**config.mk**
```make
export PLATFORM = asap7
export DESIGN_NAME = branch_flush_ctrl
export DESIGN_NICKNAME = d
export VERILOG_FILES = /design/src/rtl/branch_flush_ctrl.sv
export SDC_FILE = /design/constraint.sdc
export NUM_CORES = 1
export LEC_CHECK = 0
export BUFFER_PORTS_ARGS = -buffer_cell BUFx2_ASAP7_75t_R
export CORE_MARGIN = 1.2
export CORE_UTILIZATION = 39
export CORNER = BC
export DETAILED_ROUTE_END_ITERATION = 6
export GPL_ROUTABILITY_DRIVEN = 0
export GPL_TIMING_DRIVEN = 1
export PLACE_DENSITY_LB_ADDON = 0.15
export RECOVER_POWER = 25
export SYNTH_ARGS = -nofsm -noshare
export SYNTH_HDL_FRONTEND = slang
export SYNTH_SLANG_ARGS = --single-unit
```
**constraint.sdc**
```tcl
# times in ps, capacitances in fF
create_clock -name clk -period 120 [get_ports clk]
set_clock_uncertainty 5 [all_clocks]
set_input_delay 0 -clock clk [delete_from_list [all_inputs] [get_ports clk]]
set_output_delay 0 -clock clk [all_outputs]
set_load 5 [all_outputs]
```
**src/rtl/branch_flush_ctrl.sv**
```systemverilog
`default_nettype none
// ============================================================================
// Module   : branch_flush_ctrl
// Brief    : Per-stage kill/stall control that squashes wrong-path work after
//            branch/JALR redirects and masks fetch during I-memory refill.
//            Define BRANCH_PERF_CNT_EN to build the redirect event counters.
// Revision : 1.0 - initial release
// ============================================================================
module branch_flush_ctrl #(
    parameter int REFILL_CYC = 1,
    parameter int CNT_W      = 16
) (
    input  logic             clk,
    input  logic             rst,
    input  logic             predict_fail,
    input  logic [2:0]       pcmux_sel,
    input  logic             stall_in,
    input  logic             instF_valid,
    output logic             killF,
    output logic             killD,
    output logic             killE,
    output logic             stall_out,
    output logic             flush_busy,
    output logic [CNT_W-1:0] mispredict_cnt,
    output logic [CNT_W-1:0] jalr_cnt
);

    localparam logic [2:0] c_SEL_JALR    = 3'd4;
    localparam logic [2:0] c_REFILL_LOAD = 3'(REFILL_CYC - 1);

    typedef enum logic [1:0] {
        S_IDLE   = 2'd0,
        S_FLUSH  = 2'd1,
        S_REFILL = 2'd2
    } state_t;

    state_t     r_state;
    state_t     w_state_nxt;
    logic [2:0] r_refill_cnt;
    logic [2:0] w_refill_cnt_nxt;
    logic       r_kill_f;
    logic       r_kill_d;
    logic       r_kill_e;
    logic       w_kill_f_nxt;
    logic       w_kill_d_nxt;
    logic       w_kill_e_nxt;

    logic w_advance;
    logic w_br;
    logic w_jalr;
    logic w_redirect;

    // A stalled cycle accepts no redirect; branch outranks JALR.
    assign w_advance  = ~stall_in;
    assign w_br       = w_advance & predict_fail;
    assign w_jalr     = w_advance & ~predict_fail & (pcmux_sel == c_SEL_JALR);
    assign w_redirect = w_br | w_jalr;

    always_comb begin
        w_state_nxt      = r_state;
        w_refill_cnt_nxt = r_refill_cnt;
        if (w_redirect) begin
            w_state_nxt = S_FLUSH;
        end else if (w_advance) begin
            case (r_state)
                S_FLUSH: begin
                    w_refill_cnt_nxt = c_REFILL_LOAD;
                    w_state_nxt      = (c_REFILL_LOAD == 3'd0) ? S_IDLE : S_REFILL;
                end
                S_REFILL: begin
                    w_refill_cnt_nxt = r_refill_cnt - 3'd1;
                    if (r_refill_cnt <= 3'd1) begin
                        w_state_nxt = S_IDLE;
                    end
                end
                default: begin
                    w_state_nxt = S_IDLE;
                end
            endcase
        end
    end

    // killF stays forced for as long as the FSM remains out of IDLE.
    always_comb begin
        w_kill_f_nxt = r_kill_f;
        w_kill_d_nxt = r_kill_d;
        w_kill_e_nxt = r_kill_e;
        if (w_advance) begin
            w_kill_e_nxt = w_br ? 1'b1 : r_kill_d;
            w_kill_d_nxt = w_redirect ? 1'b1 : r_kill_f;
            w_kill_f_nxt = (w_state_nxt != S_IDLE) | ~instF_valid;
        end
    end

    always_ff @(posedge clk or posedge rst) begin
        if (rst) begin
            r_state      <= S_IDLE;
            r_refill_cnt <= 3'd0;
            r_kill_f     <= 1'b1;
            r_kill_d     <= 1'b1;
            r_kill_e     <= 1'b1;
        end else begin
            r_state      <= w_state_nxt;
            r_refill_cnt <= w_refill_cnt_nxt;
            r_kill_f     <= w_kill_f_nxt;
            r_kill_d     <= w_kill_d_nxt;
            r_kill_e     <= w_kill_e_nxt;
        end
    end

    assign killF      = r_kill_f;
    assign killD      = r_kill_d;
    assign killE      = r_kill_e;
    assign stall_out  = stall_in;
    assign flush_busy = (r_state != S_IDLE);

`ifdef BRANCH_PERF_CNT_EN
    localparam logic [CNT_W-1:0] c_CNT_ONE = CNT_W'(1);

    logic [CNT_W-1:0] r_mispredict_cnt;
    logic [CNT_W-1:0] r_jalr_cnt;

    // Saturating event counters, cleared only by reset.
    always_ff @(posedge clk or posedge rst) begin
        if (rst) begin
            r_mispredict_cnt <= '0;
            r_jalr_cnt       <= '0;
        end else begin
            if (w_br && !(&r_mispredict_cnt)) begin
                r_mispredict_cnt <= r_mispredict_cnt + c_CNT_ONE;
            end
            if (w_jalr && !(&r_jalr_cnt)) begin
                r_jalr_cnt <= r_jalr_cnt + c_CNT_ONE;
            end
        end
    end

    assign mispredict_cnt = r_mispredict_cnt;
    assign jalr_cnt       = r_jalr_cnt;
`else
    assign mispredict_cnt = '0;
    assign jalr_cnt       = '0;
`endif

endmodule
`default_nettype wire

```
**asap7_excerpts/config.mk**
```make
# Excerpt of asap7/config.mk
# A value set with ?= is a default, which the design's own settings replace.
export DONT_USE_CELLS          = *x1p*_ASAP7* *xp*_ASAP7*
export DONT_USE_CELLS          += SDF* ICG*
export IO_PLACER_H             ?= M4
export IO_PLACER_V             ?= M5
export MIN_ROUTING_LAYER       ?= M2
export MIN_CLK_ROUTING_LAYER   ?= M4
export MAX_ROUTING_LAYER       ?= M7
```
**asap7_excerpts/tech.lef**
```lef
# Excerpt of asap7/lef/asap7_tech_1x_201209.lef
LAYER M2
  TYPE ROUTING ;
  DIRECTION HORIZONTAL ;
  WIDTH 0.018 ;
  PITCH 0.045 0.036 ;
END M2
LAYER M3
  TYPE ROUTING ;
  DIRECTION VERTICAL ;
  PITCH 0.036 ;
  WIDTH 0.018 ;
END M3
LAYER M4
  TYPE ROUTING ;
  DIRECTION HORIZONTAL ;
  PITCH 0.048 ;
  WIDTH 0.024 ;
END M4
LAYER M5
  TYPE ROUTING ;
  DIRECTION VERTICAL ;
  PITCH 0.048 ;
  WIDTH 0.024 ;
END M5
LAYER M6
  TYPE ROUTING ;
  DIRECTION HORIZONTAL ;
  PITCH 0.064 ;
  WIDTH 0.032 ;
END M6
LAYER M7
  TYPE ROUTING ;
  DIRECTION VERTICAL ;
  PITCH 0.064 ;
  WIDTH 0.032 ;
  TYPE ROUTING ;
  DIRECTION VERTICAL ;
END M7
# Excerpt of asap7/lef/asap7sc7p5t_28_R_1x_220121a.lef
SITE asap7sc7p5t
  CLASS CORE ;
  SIZE 0.054 BY 0.270 ;
END asap7sc7p5t
```
**asap7_excerpts/setRC.tcl**
```tcl
# Excerpt of asap7/setRC.tcl
# kohm/um and fF/um, for estimates until the routed wires are extracted.
set_layer_rc -layer M2 -resistance 4.62311E-02 -capacitance 1.84542E-01
set_layer_rc -layer M3 -resistance 3.63251E-02 -capacitance 1.53955E-01
set_layer_rc -layer M4 -resistance 2.03083E-02 -capacitance 1.89434E-01
set_layer_rc -layer M5 -resistance 1.93005E-02 -capacitance 1.71593E-01
set_layer_rc -layer M6 -resistance 1.18619E-02 -capacitance 1.76146E-01
set_layer_rc -layer M7 -resistance 1.25311E-02 -capacitance 1.47030E-01
set_wire_rc -signal -resistance 3.23151E-02 -capacitance 1.73323E-01
set_wire_rc -clock -resistance 5.13971E-02 -capacitance 1.44549E-01
```
**asap7_excerpts/cells.lib**
```liberty
/* Parts of the Liberty data used for synthesis and timing (excerpt, values as in the source). It
   holds, for a selection of cell families, the type with the most total area after synthesis (run
   1). It also covers part of the worst setup path after synthesis (run 1). Delay tables are given
   for some arcs of that path. Units and nominal conditions, the same in each file, are given once.
   Everything else is left out. */
/* asap7/lib/NLDM/asap7sc7p5t_AO_RVT_FF_nldm_211120.lib.gz */
library (asap7sc7p5t_AO_RVT_FF_nldm_211120) {
  delay_model : table_lookup;
  capacitive_load_unit (1,ff);
  leakage_power_unit : "1pW";
  time_unit : "1ps";
  voltage_unit : "1V";
  nom_temperature : 0;
  nom_voltage : 0.77;
  operating_conditions (PVT_0P77V_0C) {
    process : 1;
    temperature : 0;
    voltage : 0.77;
  }
  cell (AOI21x1_ASAP7_75t_R) {
    area : 0.11664;
    leakage_power () {
      value : 80.7926;
    }
    pin (Y) {
      direction : output;
      function : "(!A1 * !B) + (!A2 * !B)";
    }
    pin (A1) {
      direction : input;
      capacitance : 1.23979;
    }
    pin (A2) {
      direction : input;
      capacitance : 1.08977;
    }
    pin (B) {
      direction : input;
      capacitance : 1.24162;
    }
  }
}
/* asap7/lib/NLDM/asap7sc7p5t_INVBUF_RVT_FF_nldm_220122.lib.gz */
library (asap7sc7p5t_INVBUF_RVT_FF_nldm_211120) {
  cell (BUFx2_ASAP7_75t_R) {
    area : 0.0729;
    leakage_power () {
      value : 86.9786;
    }
    pin (Y) {
      direction : output;
      function : "A";
    }
    pin (A) {
      direction : input;
      capacitance : 0.577042;
    }
  }
  cell (INVx1_ASAP7_75t_R) {
    area : 0.04374;
    leakage_power () {
      value : 32.6162;
    }
    pin (Y) {
      direction : output;
      function : "!A";
    }
    pin (A) {
      direction : input;
      capacitance : 0.683716;
    }
  }
}
/* asap7/lib/NLDM/asap7sc7p5t_SIMPLE_RVT_FF_nldm_211120.lib.gz */
library (asap7sc7p5t_SIMPLE_RVT_FF_nldm_250407) {
  lu_table_template (delay_template_7x7) {
    variable_1 : input_net_transition;
    variable_2 : total_output_net_capacitance;
  }
  cell (AND3x1_ASAP7_75t_R) {
    area : 0.08748;
    cell_leakage_power : 64.4823;
    leakage_power () {
      value : 64.4823;
    }
    pin (Y) {
      direction : output;
      function : "(A * B * C)";
    }
    pin (A) {
      direction : input;
      capacitance : 0.653322;
    }
    pin (B) {
      direction : input;
      capacitance : 0.612447;
    }
    pin (C) {
      direction : input;
      capacitance : 0.645417;
    }
  }
  cell (OR3x2_ASAP7_75t_R) {
    area : 0.10206;
    pin (Y) {
      direction : output;
      function : "(A) + (B) + (C)";
      timing () {
        related_pin : "A";
        timing_sense : positive_unate;
        timing_type : combinational;
        cell_rise (delay_template_7x7) {
          index_1 ("5, 10, 20, 40, 80, 160, 320");
          index_2 ("1.44, 2.88, 5.76, 11.52, 23.04, 46.08, 92.16");
          values ( \
            "11.5711, 13.8041, 17.8328, 25.5448, 40.7966, 71.2202, 131.998", \
            "13.1069, 15.3376, 19.3755, 27.0958, 42.3512, 72.772, 133.566", \
            "15.565, 17.8274, 21.8826, 29.6151, 44.8788, 75.2988, 136.074", \
            "18.7271, 21.0299, 25.1213, 32.9186, 48.2068, 78.6313, 139.419", \
            "22.5837, 24.9762, 29.1036, 36.8674, 52.1864, 82.6465, 143.432", \
            "26.7691, 29.453, 33.7136, 41.4997, 56.7175, 87.1643, 148.024", \
            "30.0019, 33.0991, 37.8644, 45.7909, 61.0472, 91.5001, 152.307" \
          );
        }
      }
    }
    pin (A) {
      direction : input;
      capacitance : 0.654571;
    }
    pin (B) {
      direction : input;
      capacitance : 0.613134;
    }
    pin (C) {
      direction : input;
      capacitance : 0.643408;
    }
  }
}
/* asap7/lib/NLDM/asap7sc7p5t_SEQ_RVT_FF_nldm_220123.lib */
library (asap7sc7p5t_SEQ_RVT_FF_nldm_220123) {
  lu_table_template (delay_template_7x7) {
    variable_1 : input_net_transition;
    variable_2 : total_output_net_capacitance;
  }
  cell (DFFASRHQNx1_ASAP7_75t_R) {
    area : 0.37908;
    leakage_power () {
      value : 190.671;
    }
    pin (QN) {
      direction : output;
      function : "IQN";
      timing () {
        related_pin : "CLK";
        timing_sense : non_unate;
        timing_type : rising_edge;
        cell_rise (delay_template_7x7) {
          index_1 ("5, 10, 20, 40, 80, 160, 320");
          index_2 ("0.72, 1.44, 2.88, 5.76, 11.52, 23.04, 46.08");
          values ( \
            "36.9439, 40.4758, 46.3054, 55.9834, 72.4464, 103.23, 163.707", \
            "38.459, 42.001, 47.8334, 57.5094, 74.0094, 104.727, 165.441", \
            "41.1668, 44.7092, 50.5411, 60.2201, 76.7139, 107.432, 168.159", \
            "45.1073, 48.6359, 54.4694, 64.1477, 80.6348, 111.372, 172.001", \
            "50.24, 53.786, 59.6159, 69.2883, 85.7843, 116.456, 177.253", \
            "56.9003, 60.432, 66.263, 75.9417, 92.3965, 123.158, 183.723", \
            "64.9872, 68.507, 74.3301, 83.9773, 100.474, 131.281, 191.669" \
          );
        }
      }
    }
    pin (CLK) {
      direction : input;
      capacitance : 0.503152;
    }
    pin (D) {
      direction : input;
      capacitance : 0.623429;
    }
    pin (RESETN) {
      direction : input;
      capacitance : 0.802909;
    }
    pin (SETN) {
      direction : input;
      capacitance : 1.16446;
    }
    ff (IQN,IQNN) {
      clear : "!SETN";
      clocked_on : "CLK";
      next_state : "!D";
      preset : "!RESETN";
    }
  }
}
```
; ---- Yosys cells after proc, flatten, opt, wreduce, memory -nomap -nowiden
; Index checks and enable logic that the tools add are counted.
[word_totals]
mem_bits_rw = 0
latchBits = 0
mem_bits_ro = 0
ff_bits = 8
input_bits = 8
mem_count = 0
[classes]
multipliers = 0
n_mux = 7
shift = 0
addsub = 1
n_lt_le_gt_ge = 1
eq_ne = 3
n_reduce_logical = 4
n_div = 0
bitwise_logic = 9
[ops]
columns = operator, n
row1 = 2-bit two-way mux, 4
row2 = 3-bit case mux with 2 select lines, 1
row3 = 2-bit nonzero test, 3
row4 = 1-bit inverter, 4
row5 = 1-bit AND, 3
row6 = 3-bit equality test (second input constant), 1
row7 = 3-bit by 1-bit <= comparator with 1-bit output (second input constant), 1
row8 = 3-bit AND reduction, 1
row9 = 3-bit by 1-bit subtractor with 3-bit output (second input constant), 1
row10 = 2-bit by 1-bit equality test with 1-bit output (second input constant), 1
row11 = 2-bit equality test (second input constant), 1
row12 = 1-bit two-way mux, 2
row13 = 1-bit OR, 2

; ---- Depth between registers and ports, before layout
; Gate-level depths: netlist (run 1).
[depth]
depth_word = 7
ltp_mapped = 5

; ---- Worst setup path before layout (run 1)
; OpenSTA, ideal clock, no wires.
[synth_path]
kind = reg2reg
from = register r_state[0]
to = register r_refill_cnt[2]
path_buffers = 1
setup_slack_ps = -12.9
synth_period_minus_slack_ps = 132.9
path_stages_with_launch = 5
required_ps = 100.5
t_arrival_ps = 113.3
path_cell_list = DFFASRHQNx1 -> BUFx2 -> AND3x1 -> AND4x2 -> OR3x2
[synth_via]
elab_chain_len = 3
[synth_rtl]
columns = item, line
row1 = "start, declared", 37  ; state_t r_state;
row2 = "start signal, assigned", 103  ; r_state <= w_state_nxt;
row3 = 2-bit equality test / 2-bit by 1-bit equality test with 1-bit output (equally long branches), 65  ; case (r_state)
row4 = 2-bit nonzero test (no source line), -
row5 = 3-bit AND reduction (no source line), -
row6 = "end signal, assigned", 104  ; r_refill_cnt <= w_refill_cnt_nxt;
row7 = "end, declared", 39  ; logic [2:0] r_refill_cnt;
; Parallel ways exist; a longest one is shown, timed or not.
; A chain may end at the register's enable or synchronous reset.

; ---- Worst setup path after layout (run 1)
; Same ends and word-level chain as after synthesis.

; ---- Use of the excerpt's cells after synthesis (run 1)
[synth_cells_by_type]
columns = cell, n, area_um2
row1 = DFFASRHQNx1, 8, 3.033
row2 = BUFx2, 34, 2.479
row3 = AOI21x1, 5, 0.583
row4 = AND3x1, 4, 0.350
row5 = INVx1, 8, 0.350
row6 = OR3x2, 2, 0.204
row7 = other types (17), 24, 2.333
row8 = all cells, 85, 9.331

; ---- Slew, load and delay along the worst setup path after synthesis (run 1)
; OpenSTA, ideal clock, no wires.
[synth_path_start]
kind = reg2reg
launch_clock_arrival_ps = 0.0
[synth_path_arcs]
columns = cell, arc, edge_in_out, input_slew_ps, load_fF, arc_delay_ps, t_out_ps
row1 = DFFASRHQNx1, CLK to QN, rise to rise, 0.0, 0.58, 34.7, 34.7
row2 = BUFx2, A to Y, rise to rise, 12.5, 5.44, 21.0, 55.7
row3 = AND3x1, C to Y, rise to rise, 19.1, 1.15, 20.4, 76.2
row4 = AND4x2, D to Y, rise to rise, 12.2, 0.65, 25.4, 101.5
row5 = OR3x2, A to Y, rise to rise, 9.9, 0.62, 11.8, 113.3
[synth_path_end]
t_arrival_ps = 113.3
required_ps = 100.5
setup_slack_ps = -12.9

==> impl_metrics.py, run 1 <==
metrics = {
    "placed_design": {
        "place_area_um2": 11.0,
        "port-buffer-count": 12,
        "hpwl_detailed_um": 166,
    },
    "power": {
        "worst_ir_drop_vdd_v": 0.00734,
        "totalPowerFinal_mw": 0.279,
        "cellLeakagePower_nw": 5.76,
        "power_density_nw_per_um2": 23300,
    },
    "logic_synthesis": {
        "yosys_warnings": 1,
        "synth-seq-area-share_pct": 32.5,
        "synthDistinctLibCells": 23,
        "synth_fa_ha_area_share_pct": 0,
        "share_of_synthesized_cell_area_in_and_or_nand_and_nor_gates_pct": 18.3,
        "synth_xor_xnor_area_share_pct": 0,
        "synth_compound_area_share_pct": 17.0,
        "synth_comb_area_leader": "buffers and inverters",
        "postSynthCellCount": 85,
        "synth-seq-cells": 8,
        "post_synth.cell_area_avg_um2": 0.110,
        "post_synthesis_instance_area_um2": 9.33,
    },
    "setup_path": {
        "startpoint_type": "flop",
        "ff2ff_setup_slack_ps": -6,
        "crit_path_max_fanout": 3,
        "critical_path.endpoint_type": "flop",
        "critPathArrivalTime_ps": 137,
        "path_class": "flop to flop",
        "worstRegToRegCells": 3,
        "critPathRequiredTime_ps": 131,
    },
    "timing": {
        "maxSlewHeadroom_pct": 80.7,
        "final_period_minus_worst_setup_slack_ps": 126,
        "postLayoutSetupSlackWorst_ps": -6.47,
        "rsz0062_at_grt": "true",
        "tightestPinTransition_ps": 61.8,
        "report.final.hold_viol_count": 0,
        "finalSetupViolCount": 6,
        "maxClockFrequency_mhz": 7910,
        "drv_slew": 0,
        "fin_crit_sh_pct": 105,
    },
    "floorplanning": {
        "initial_utilization_pct": 42.3,
        "core_region_area_um2": 22.1,
        "floorplan.io_pins": 45,
        "std_cell_rows": 17,
        "total_die_area_um2": 53.2,
        "die_x_um": 7.29,
        "die_y_um": 7.29,
    },
    "cts": {
        "worstSkewPairLatency_ps": 28,
        "cts.root.buffer_cell": "BUFx2",
        "cts_inserted_buffers": 3,
        "clkSlewWorstSetupHoldPaths_ps": 12,
        "ctsLongestPathBuffers": 2,
        "tritoncts_clock_tree": "done",
        "cts-htree-levels": 1,
        "cts.sinks": 8,
    },
    "status": {
        "outcome": "finished with violations",
        "failing_checks": "setup timing",
    },
    "global_routing": {
        "wire_length_of_the_first_global_routing_pass_um": 307,
        "grt_use_total_pct": 4.76,
        "number_of_global_route_vias_before_repair": 701,
        "grt_start_max_net_pins": 9,
        "grt-ovfl-total": 0,
    },
    "detailed_routing": {
        "detailroute.via_count": 697,
        "route.antenna.remaining_nets": 0,
        "detail_route.wirelength_um": 191,
        "first_pass_iters": 3,
        "drc": 0,
        "routedWlPerCell_um": 1.26,
        "vias_per_cell": 4.59,
        "initialDrtViolationCount": 6,
    },
    "final_layout": {
        "design.final.nets": 128,
        "layout_common_cells": "TIELOx1, BUFx2, BUFx3",
        "layout_commonest_cell": "TIELOx1",
        "proportion_of_layout_cells_with_a_drive_suffix_above_1_pct": 33.1,
        "insertedDiodeCount": 0,
        "design_area_um2": 12.0,
        "layout-area-overhead-vs-synth_pct": 28.1,
    },
    "run": {
        "max_cap_violations": 0,
    },
    "hold_path": {
        "holdPathStages": 4,
        "worstHoldPathType": "input port to flop",
    },
}
==> metrics by stage <==
step	setup TNS (ps)	hold slack, ps	util, %	instances	worst slack (ps)
after global routing	-45.1	1.03	54.2	152	-10.1
after detailed placement	-18.3	7.30	49.7	141	-9.28
after floorplan	-16.7	-7.85	-	123	-10.1
after CTS	-24.0	0.710	53.8	151	-6.55
final	-25.9	0.169	54.2	152	-6.47
after global placement	-15.6	7.60	49.7	141	-7.82
==> what timing repair did <==
action / in CTS / in global routing
endpoints found under the hold margin: 12 / 0
hold buffers: 4 / 0
gates cloned: 0 / 0
resized for setup: 4 / 0
pin swaps: 4 / 2
setup endpoints to repair: 6 / 6
setup buffers: 3 / 1
==> state kept, by name, indices dropped and copies added (netlist names) <==
name / flops
r_refill_cnt: 3
killD: 1
r_state: 2
killE: 1
killF: 1
==> final timing paths <==
| path | startpoint | end |
|---|---|---|
| min in group asynchronous | rst | r_refill_cnt[2] |
| max in group asynchronous | rst | killD |
| min reg2reg | killD | killD |
| max reg2reg | r_state[0] | r_refill_cnt[2] |
| min | predict_fail | r_state[0] |
| max | r_state[0] | r_refill_cnt[2] |
==> area by class of cell <==
class | instances | area [um^2]
fill | 142 | 10.1
multi-input combinational | 32 | 3.35
sequential | 8 | 3.03
timing repair buffer | 27 | 2.26
tie | 40 | 1.75
tap | 34 | 0.991
inverter | 8 | 0.350
clock buffer | 3 | 0.219
==> synth_stat cells (all sizes together) <==
| cell | instances | area [um^2] |
|---|---|---|
| INV | 8 | 0.350 |
| NOR2 | 3 | 0.321 |
| AO21 | 4 | 0.350 |
| NAND2 | 3 | 0.262 |
| AOI21 | 5 | 0.583 |
| AOI22 | 1 | 0.146 |
| AO32 | 1 | 0.117 |
| OA21 | 1 | 0.102 |
| DFFASRHQN | 8 | 3.03 |
| TIELO | 1 | 0.0437 |
| OR3 | 3 | 0.292 |
| OAI21 | 1 | 0.117 |
| TIEHI | 1 | 0.0437 |
| AND3 | 4 | 0.350 |
| OR2 | 2 | 0.175 |
| AND2 | 1 | 0.0875 |
| AOI211 | 1 | 0.175 |
| BUF | 35 | 2.57 |
| AND4 | 2 | 0.219 |
==> cells by family after synthesis <==
| group | Yosys count |
|---|---|
| compound gates | 14 |
| simple gates | 18 |
| flops | 8 |
| buf+inv | 43 |
| other cells | 2 |
==> where the power goes <==
part | internal (mW) | switching (mW)
clock | 0.0335 | 0.0340
sequential | 0.0833 | 0.00558
combinational | 0.0407 | 0.0815
==> worst max-delay path: stages (launching register included) <==
cell	delay, ps
DFFASRHQNx1	49
AND3x1	23
AND4x2	26
OR3x2	12
==> layer usage <==
layer  wire (um)  GRT usage, %  share of wire [%]
M7             0             0                  0
M6             0             0                  0
M5            23          4.42                 12
M4            27          3.08                 14
M3            74          7.66                 39
M2            65          8.86                 34
Note: power is estimated with default switching activity, not from simulation.
==> run 2: changes to the inputs <==
--- a/config.mk
+++ b/config.mk
@@ -12,8 +12,9 @@
 export DETAILED_ROUTE_END_ITERATION = 6
 export GPL_ROUTABILITY_DRIVEN = 0
 export GPL_TIMING_DRIVEN = 1
-export PLACE_DENSITY_LB_ADDON = 0.15
+export PLACE_DENSITY = 0.83
 export RECOVER_POWER = 25
+export REMOVE_ABC_BUFFERS = 1
 export SYNTH_ARGS = -nofsm -noshare
 export SYNTH_HDL_FRONTEND = slang
 export SYNTH_SLANG_ARGS = --single-unit
==> run 2 against run 1 <==
Compared with the run above:
- via count is 0.14% lower
- largest power group unchanged
- the flow still finishes with violations (setup timing)
- highest routed layer unchanged
- routed wire length is 5.8% higher
- non-clock buffer count stayed put
- sequential power hardly changed
- cell count stayed put
- first-iteration DRC count is 33% higher
==> impl_metrics.py, run 2 (synthesized netlist as in run 1, its figures left out) <==
metrics = {
    "cts": {
        "cts-htree-levels": 1,
        "clkSlewWorstSetupHoldPaths_ps": 11,
        "worstSkewPairLatency_ps": 28,
        "cts.sinks": 8,
        "cts_inserted_buffers": 3,
        "cts.root.buffer_cell": "BUFx2",
        "ctsLongestPathBuffers": 2,
        "tritoncts_clock_tree": "done",
    },
    "floorplanning": {
        "die_x_um": 7.29,
        "initial_utilization_pct": 42.3,
        "floorplan.io_pins": 45,
        "std_cell_rows": 17,
        "total_die_area_um2": 53.2,
        "core_region_area_um2": 22.1,
        "die_y_um": 7.29,
    },
    "final_layout": {
        "largest_reg_flops": 3,
        "top_regs": "r_refill_cnt x3, r_state x2",
        "multiInputGateArea_um2": 3.35,
        "largest_register": "r_refill_cnt",
        "layout_commonest_cell": "TIELOx1",
        "design.final.nets": 128,
        "layout.area.seq_um2": 3.03,
        "layout-area-overhead-vs-synth_pct": 28.1,
        "layoutNonFillerInstCount": 152,
        "layout_common_cells": "TIELOx1, BUFx2, BUFx3",
        "proportion_of_layout_cells_with_a_drive_suffix_above_1_pct": 33.1,
        "fill_cells": 126,
        "insertedDiodeCount": 0,
    },
    "setup_path": {
        "critPathArrivalTime_ps": 144,
        "timing.critical_path.max_delay_family": "flip-flops",
        "cp_slowest_cell": "DFFASRHQNx1",
        "path_class": "flop to flop",
        "ff2ff_setup_slack_ps": -14,
        "cells_along_the_critical_path": "BUFx3 -> BUFx6f -> AO21x1 -> NAND2x1 -> AOI22x1",
        "critical_path.endpoint_type": "flop",
        "startpoint_type": "flop",
        "critical_path.max_stage_delay_ps": 50,
        "crit_path_max_fanout": 4,
        "critPathRequiredTime_ps": 130,
        "critical_path_buf_inv_count": 2,
    },
    "detailed_routing": {
        "detailroute.via_count": 696,
        "drc": 0,
        "detail_route.wirelength_um": 202,
        "first_pass_iters": 2,
        "wl_m2_um": 61,
        "m4WireLength_um": 36,
        "route.antenna.remaining_nets": 0,
        "initialDrtViolationCount": 8,
        "wl_m3_um": 85,
        "routedWlPerCell_um": 1.33,
        "vias_per_cell": 4.58,
    },
    "timing": {
        "fin_crit_sh_pct": 112,
        "maxSlewHeadroom_pct": 81.1,
        "postLayoutSetupSlackWorst_ps": -14.1,
        "totalNegativeSetupSlack_ps": -61.9,
        "drv_slew": 0,
        "report.final.hold_viol_count": 0,
        "finalSetupViolCount": 7,
        "rsz0062_at_grt": "true",
        "final_period_minus_worst_setup_slack_ps": 134,
        "tightestPinTransition_ps": 60.6,
        "maxClockFrequency_mhz": 7460,
        "worst_hold_slack_ps": 1.54,
    },
    "status": {
        "outcome": "finished with violations",
        "failing_checks": "setup timing",
    },
    "placed_design": {
        "dp_slack_ps": -10.5,
        "port-buffer-count": 12,
        "post-place-cells": 142,
        "hpwl_detailed_um": 169,
    },
    "power": {
        "power_density_nw_per_um2": 23300,
        "sequentialPowerShare_pct": 32.0,
        "intPower_mw": 0.156,
        "netSwitchingFraction_pct": 44.1,
        "worst_ir_drop_vdd_v": 0.00516,
        "power.share.clock_pct": 24.5,
        "comb_power_share_pct": 43.5,
        "cellLeakagePower_nw": 5.76,
        "p_sw_mw": 0.123,
    },
    "hold_path": {
        "worstHoldPathType": "input port to flop",
    },
    "global_routing": {
        "grt_start_max_net_pins": 9,
        "grt_use_total_pct": 4.96,
        "wire_length_of_the_first_global_routing_pass_um": 319,
        "grt-ovfl-total": 0,
        "number_of_global_route_vias_before_repair": 742,
    },
    "run": {
        "max_cap_violations": 0,
    },
}
[run 2: final cells by class]
type,instances,share of cell area (%)
Inverter,8,2.93
Tap cell,34,8.29
Sequential cell,8,25.4
Multi-Input combinational cell,32,28.0
Clock buffer,3,1.83
Tie cell,40,14.6
Timing Repair Buffer,27,18.9
[run 2: what timing repair did]
action,4_1_cts,5_1_grt
endpoints found under the setup margin,6,7
gates resized for setup,5,0
endpoints found under the hold margin,12,0
hold buffers,4,0
pin swaps,5,3
setup buffers,3,0
[run 2: power groups by stage]
stage | combinational [mW] | clock, mW | sequential, mW
floorplan | 0.0773 | 0 | 0.0936
finish | 0.121 | 0.0682 | 0.0890
global route | 0.126 | 0.0728 | 0.0894
CTS | 0.119 | 0.0682 | 0.0889
detailed placement | 0.107 | 0 | 0.0910
global placement | 0.106 | 0 | 0.0908
[run 2: metal layers]
metal	global-route usage (%)	part of all wire [%]	vias up
M7	0	0	-
M6	0	0	0
M5	3.25	8.9	0
M4	4.30	18	20
M3	8.65	42	58
M2	8.68	30	353
M1	-	-	265
[run 2: stage by stage]
step | power (mW) | util [%] | area, um^2
3_5_place_dp | 0.198 | 49.8 | 11.0
6_report | 0.278 | 54.2 | 12.0
2_1_floorplan | 0.171 | - | 8.43
3_3_place_gp | 0.197 | 49.8 | 11.0
5_1_grt | 0.288 | 54.2 | 12.0
4_1_cts | 0.276 | 54.2 | 12.0
[run 2: tightest hold or removal path, delay by kind of cell]
family | cells | cell delay (ps)
AND/OR/NAND/NOR | 1 | 21
buffers and inverters | 1 | 13
AO/OA/AOI/OAI | 1 | 12
[run 2: final timing paths]
| kind | startpoint | endpoint | depth (start not counted) |
|---|---|---|---|
| max | r_state[0] | killF | 5 |
| min | predict_fail | killE | 3 |
| max reg2reg | r_state[0] | killF | 5 |
| min reg2reg | killD | killD | 1 |
| max in group asynchronous | rst | killD | 4 |
| min in group asynchronous | rst | r_state[1] | 4 |
==> run 3: changes to the inputs <==
--- a/config.mk
+++ b/config.mk
@@ -12,6 +12,7 @@
 export DETAILED_ROUTE_END_ITERATION = 6
 export GPL_ROUTABILITY_DRIVEN = 0
 export GPL_TIMING_DRIVEN = 1
+export MAX_ROUTING_LAYER = M5
 export PLACE_DENSITY = 0.83
 export RECOVER_POWER = 25
 export REMOVE_ABC_BUFFERS = 1
==> run 3 against run 2 <==
Compared with the run above:
- the flow still finishes with violations (setup timing)
- clock-buffer cell count unchanged
- combinational power about the same
- first-iteration DRC count increased by 88%
- hold slack got worse by 1.1 ps
- critical path depth unchanged
- sequential share of layout area decreased by 0.31 points
- sequential cell count unchanged
- sequential power about the same
- final area increased by 1.2%
- non-clock buffer count increased by 1
==> impl_metrics.py, run 3 (synthesized netlist as in run 1, its figures left out) <==
metrics = {
    "setup_path": {
        "startpoint_type": "flop",
        "crit_path_max_fanout": 4,
        "critPathLaunch": "r_state[0]",
        "crit-reg2reg-launch": "r_state[0]",
        "path_class": "flop to flop",
        "critical_path.endpoint_type": "flop",
        "worstRegToRegCells": 5,
        "regToRegEndpoint": "killF",
        "ff2ff_setup_slack_ps": -15,
        "worstSetupEndpoint": "killF",
        "critPathRequiredTime_ps": 130,
        "critPathArrivalTime_ps": 145,
    },
    "final_layout": {
        "layout_common_cells": "TIELOx1, BUFx2, BUFx3",
        "design_area_um2": 12.1,
        "layout-area-overhead-vs-synth_pct": 29.7,
        "layout_commonest_cell": "TIELOx1",
        "postLayoutCoreUtil_pct": 54.9,
        "multiInputGateArea_um2": 3.35,
        "largest_register": "r_refill_cnt",
        "insertedDiodeCount": 0,
        "proportion_of_layout_cells_with_a_drive_suffix_above_1_pct": 33.6,
        "layout.area.seq_um2": 3.03,
        "top_regs": "r_refill_cnt x3, r_state x2",
        "largest_reg_flops": 3,
        "design.final.nets": 129,
        "layoutNonFillerInstCount": 153,
        "fill_cells": 124,
    },
    "detailed_routing": {
        "detailroute.via_count": 717,
        "drc": 0,
        "initialDrtViolationCount": 15,
        "wl_m2_um": 71,
        "detail_route.wirelength_um": 204,
        "first_pass_iters": 2,
        "routedWlPerCell_um": 1.33,
        "m4WireLength_um": 31,
        "vias_per_cell": 4.69,
        "route.antenna.remaining_nets": 0,
        "wl_m3_um": 81,
    },
    "global_routing": {
        "grt_use_total_pct": 6.37,
        "wire_length_of_the_first_global_routing_pass_um": 308,
        "grt-ovfl-total": 0,
        "grt_start_max_net_pins": 9,
        "number_of_global_route_vias_before_repair": 699,
    },
    "floorplanning": {
        "die_x_um": 7.29,
        "core_region_area_um2": 22.1,
        "total_die_area_um2": 53.2,
        "floorplan.io_pins": 45,
        "die_y_um": 7.29,
        "std_cell_rows": 17,
        "initial_utilization_pct": 42.3,
    },
    "timing": {
        "report.final.hold_viol_count": 0,
        "rsz0062_at_grt": "true",
        "postLayoutSetupSlackWorst_ps": -15.0,
        "maxSlewHeadroom_pct": 80.9,
        "drv_slew": 0,
        "tightestPinTransition_ps": 61.1,
        "fin_crit_sh_pct": 113,
        "final_period_minus_worst_setup_slack_ps": 135,
        "finalSetupViolCount": 7,
        "maxClockFrequency_mhz": 7410,
        "totalNegativeSetupSlack_ps": -75.2,
    },
    "placed_design": {
        "post-place-cells": 142,
        "place_area_um2": 11.0,
        "port-buffer-count": 12,
        "hpwl_detailed_um": 168,
    },
    "power": {
        "power_density_nw_per_um2": 23400,
        "comb_power_share_pct": 43.9,
        "power.share.clock_pct": 24.6,
        "worst_ir_drop_vdd_v": 0.00443,
        "p_sw_mw": 0.124,
        "intPower_mw": 0.158,
        "cellLeakagePower_nw": 5.91,
        "netSwitchingFraction_pct": 44.0,
        "sequentialPowerShare_pct": 31.5,
    },
    "status": {
        "outcome": "finished with violations",
        "failing_checks": "setup timing",
    },
    "cts": {
        "tritoncts_clock_tree": "done",
        "cts.root.buffer_cell": "BUFx2",
        "cts.sinks": 8,
        "clkSlewWorstSetupHoldPaths_ps": 12,
        "cts-htree-levels": 1,
        "ctsLongestPathBuffers": 2,
        "cts_inserted_buffers": 3,
        "worstSkewPairLatency_ps": 28,
    },
    "hold_path": {
        "worstHoldPathType": "input port to flop",
    },
    "run": {
        "max_cap_violations": 0,
    },
}
[run 3: cell count changes in the layout (fill, tap and decap cells not counted)]
| cell | previous run | this run |
|---|---|---|
| BUFx6f | 2 | 3 |
[run 3: power by group through the flow]
stage	combinational (mW)	sequential, mW	clock (mW)
3_3_place_gp	0.106	0.0908	0
5_1_grt	0.129	0.0893	0.0739
6_report	0.124	0.0889	0.0695
3_5_place_dp	0.107	0.0910	0
4_1_cts	0.119	0.0889	0.0692
2_1_floorplan	0.0773	0.0936	0
[run 3: worst min-delay path by stage]
stage	endpoint	cells past startpoint	startpoint	slack, ps
detailed placement	r_state[1]	2	rst	7
CTS	r_state[0]	4	predict_fail	0.6
global route	killE	3	predict_fail	2
floorplan	killD	1	stall_in	-10
global placement	r_state[0]	2	rst	6
finish	r_state[0]	4	predict_fail	0.5
[run 3: what timing repair did]
item | 4_1_cts | 5_1_grt
setup endpoints to repair | 6 | 7
setup buffers | 3 | 1
endpoints found under the hold margin | 12 | 0
resized for setup | 5 | 1
pin swaps | 6 | 2
hold buffers | 4 | 0
[run 3: routing by layer]
metal  GRT usage [%]  up-vias  share of wire (%)
M4              2.52       20                 15
M5              3.75        0                9.3
M1                 -      267                  -
M7                 -        -                  0
M2              10.2      357                 35
M3              7.97       73                 40
M6                 -        0                  0
[run 3: stage by stage]
stage,power (mW),worst slack (ps),hold slack [ps]
after detailed placement,0.198,-10.7,7.01
after CTS,0.277,-13.6,0.622
after global routing,0.292,-19.1,1.51
final,0.283,-15.0,0.451
after floorplan,0.171,-12.6,-9.76
after global placement,0.197,-9.28,6.12
[run 3: final cells by class]
type	instances	share of cell area (%)
Inverter	8	2.89
Timing Repair Buffer	28	19.9
Tie cell	40	14.5
Sequential cell	8	25.1
Tap cell	34	8.19
Multi-Input combinational cell	32	27.7
Clock buffer	3	1.81
[run 3: critical path, cell delays in order, from the launching register on]
cell         delay (ps)
DFFASRHQNx1          50
BUFx3                19
BUFx6f               11
AO21x1               16
NAND2x1               9
AOI22x1              11
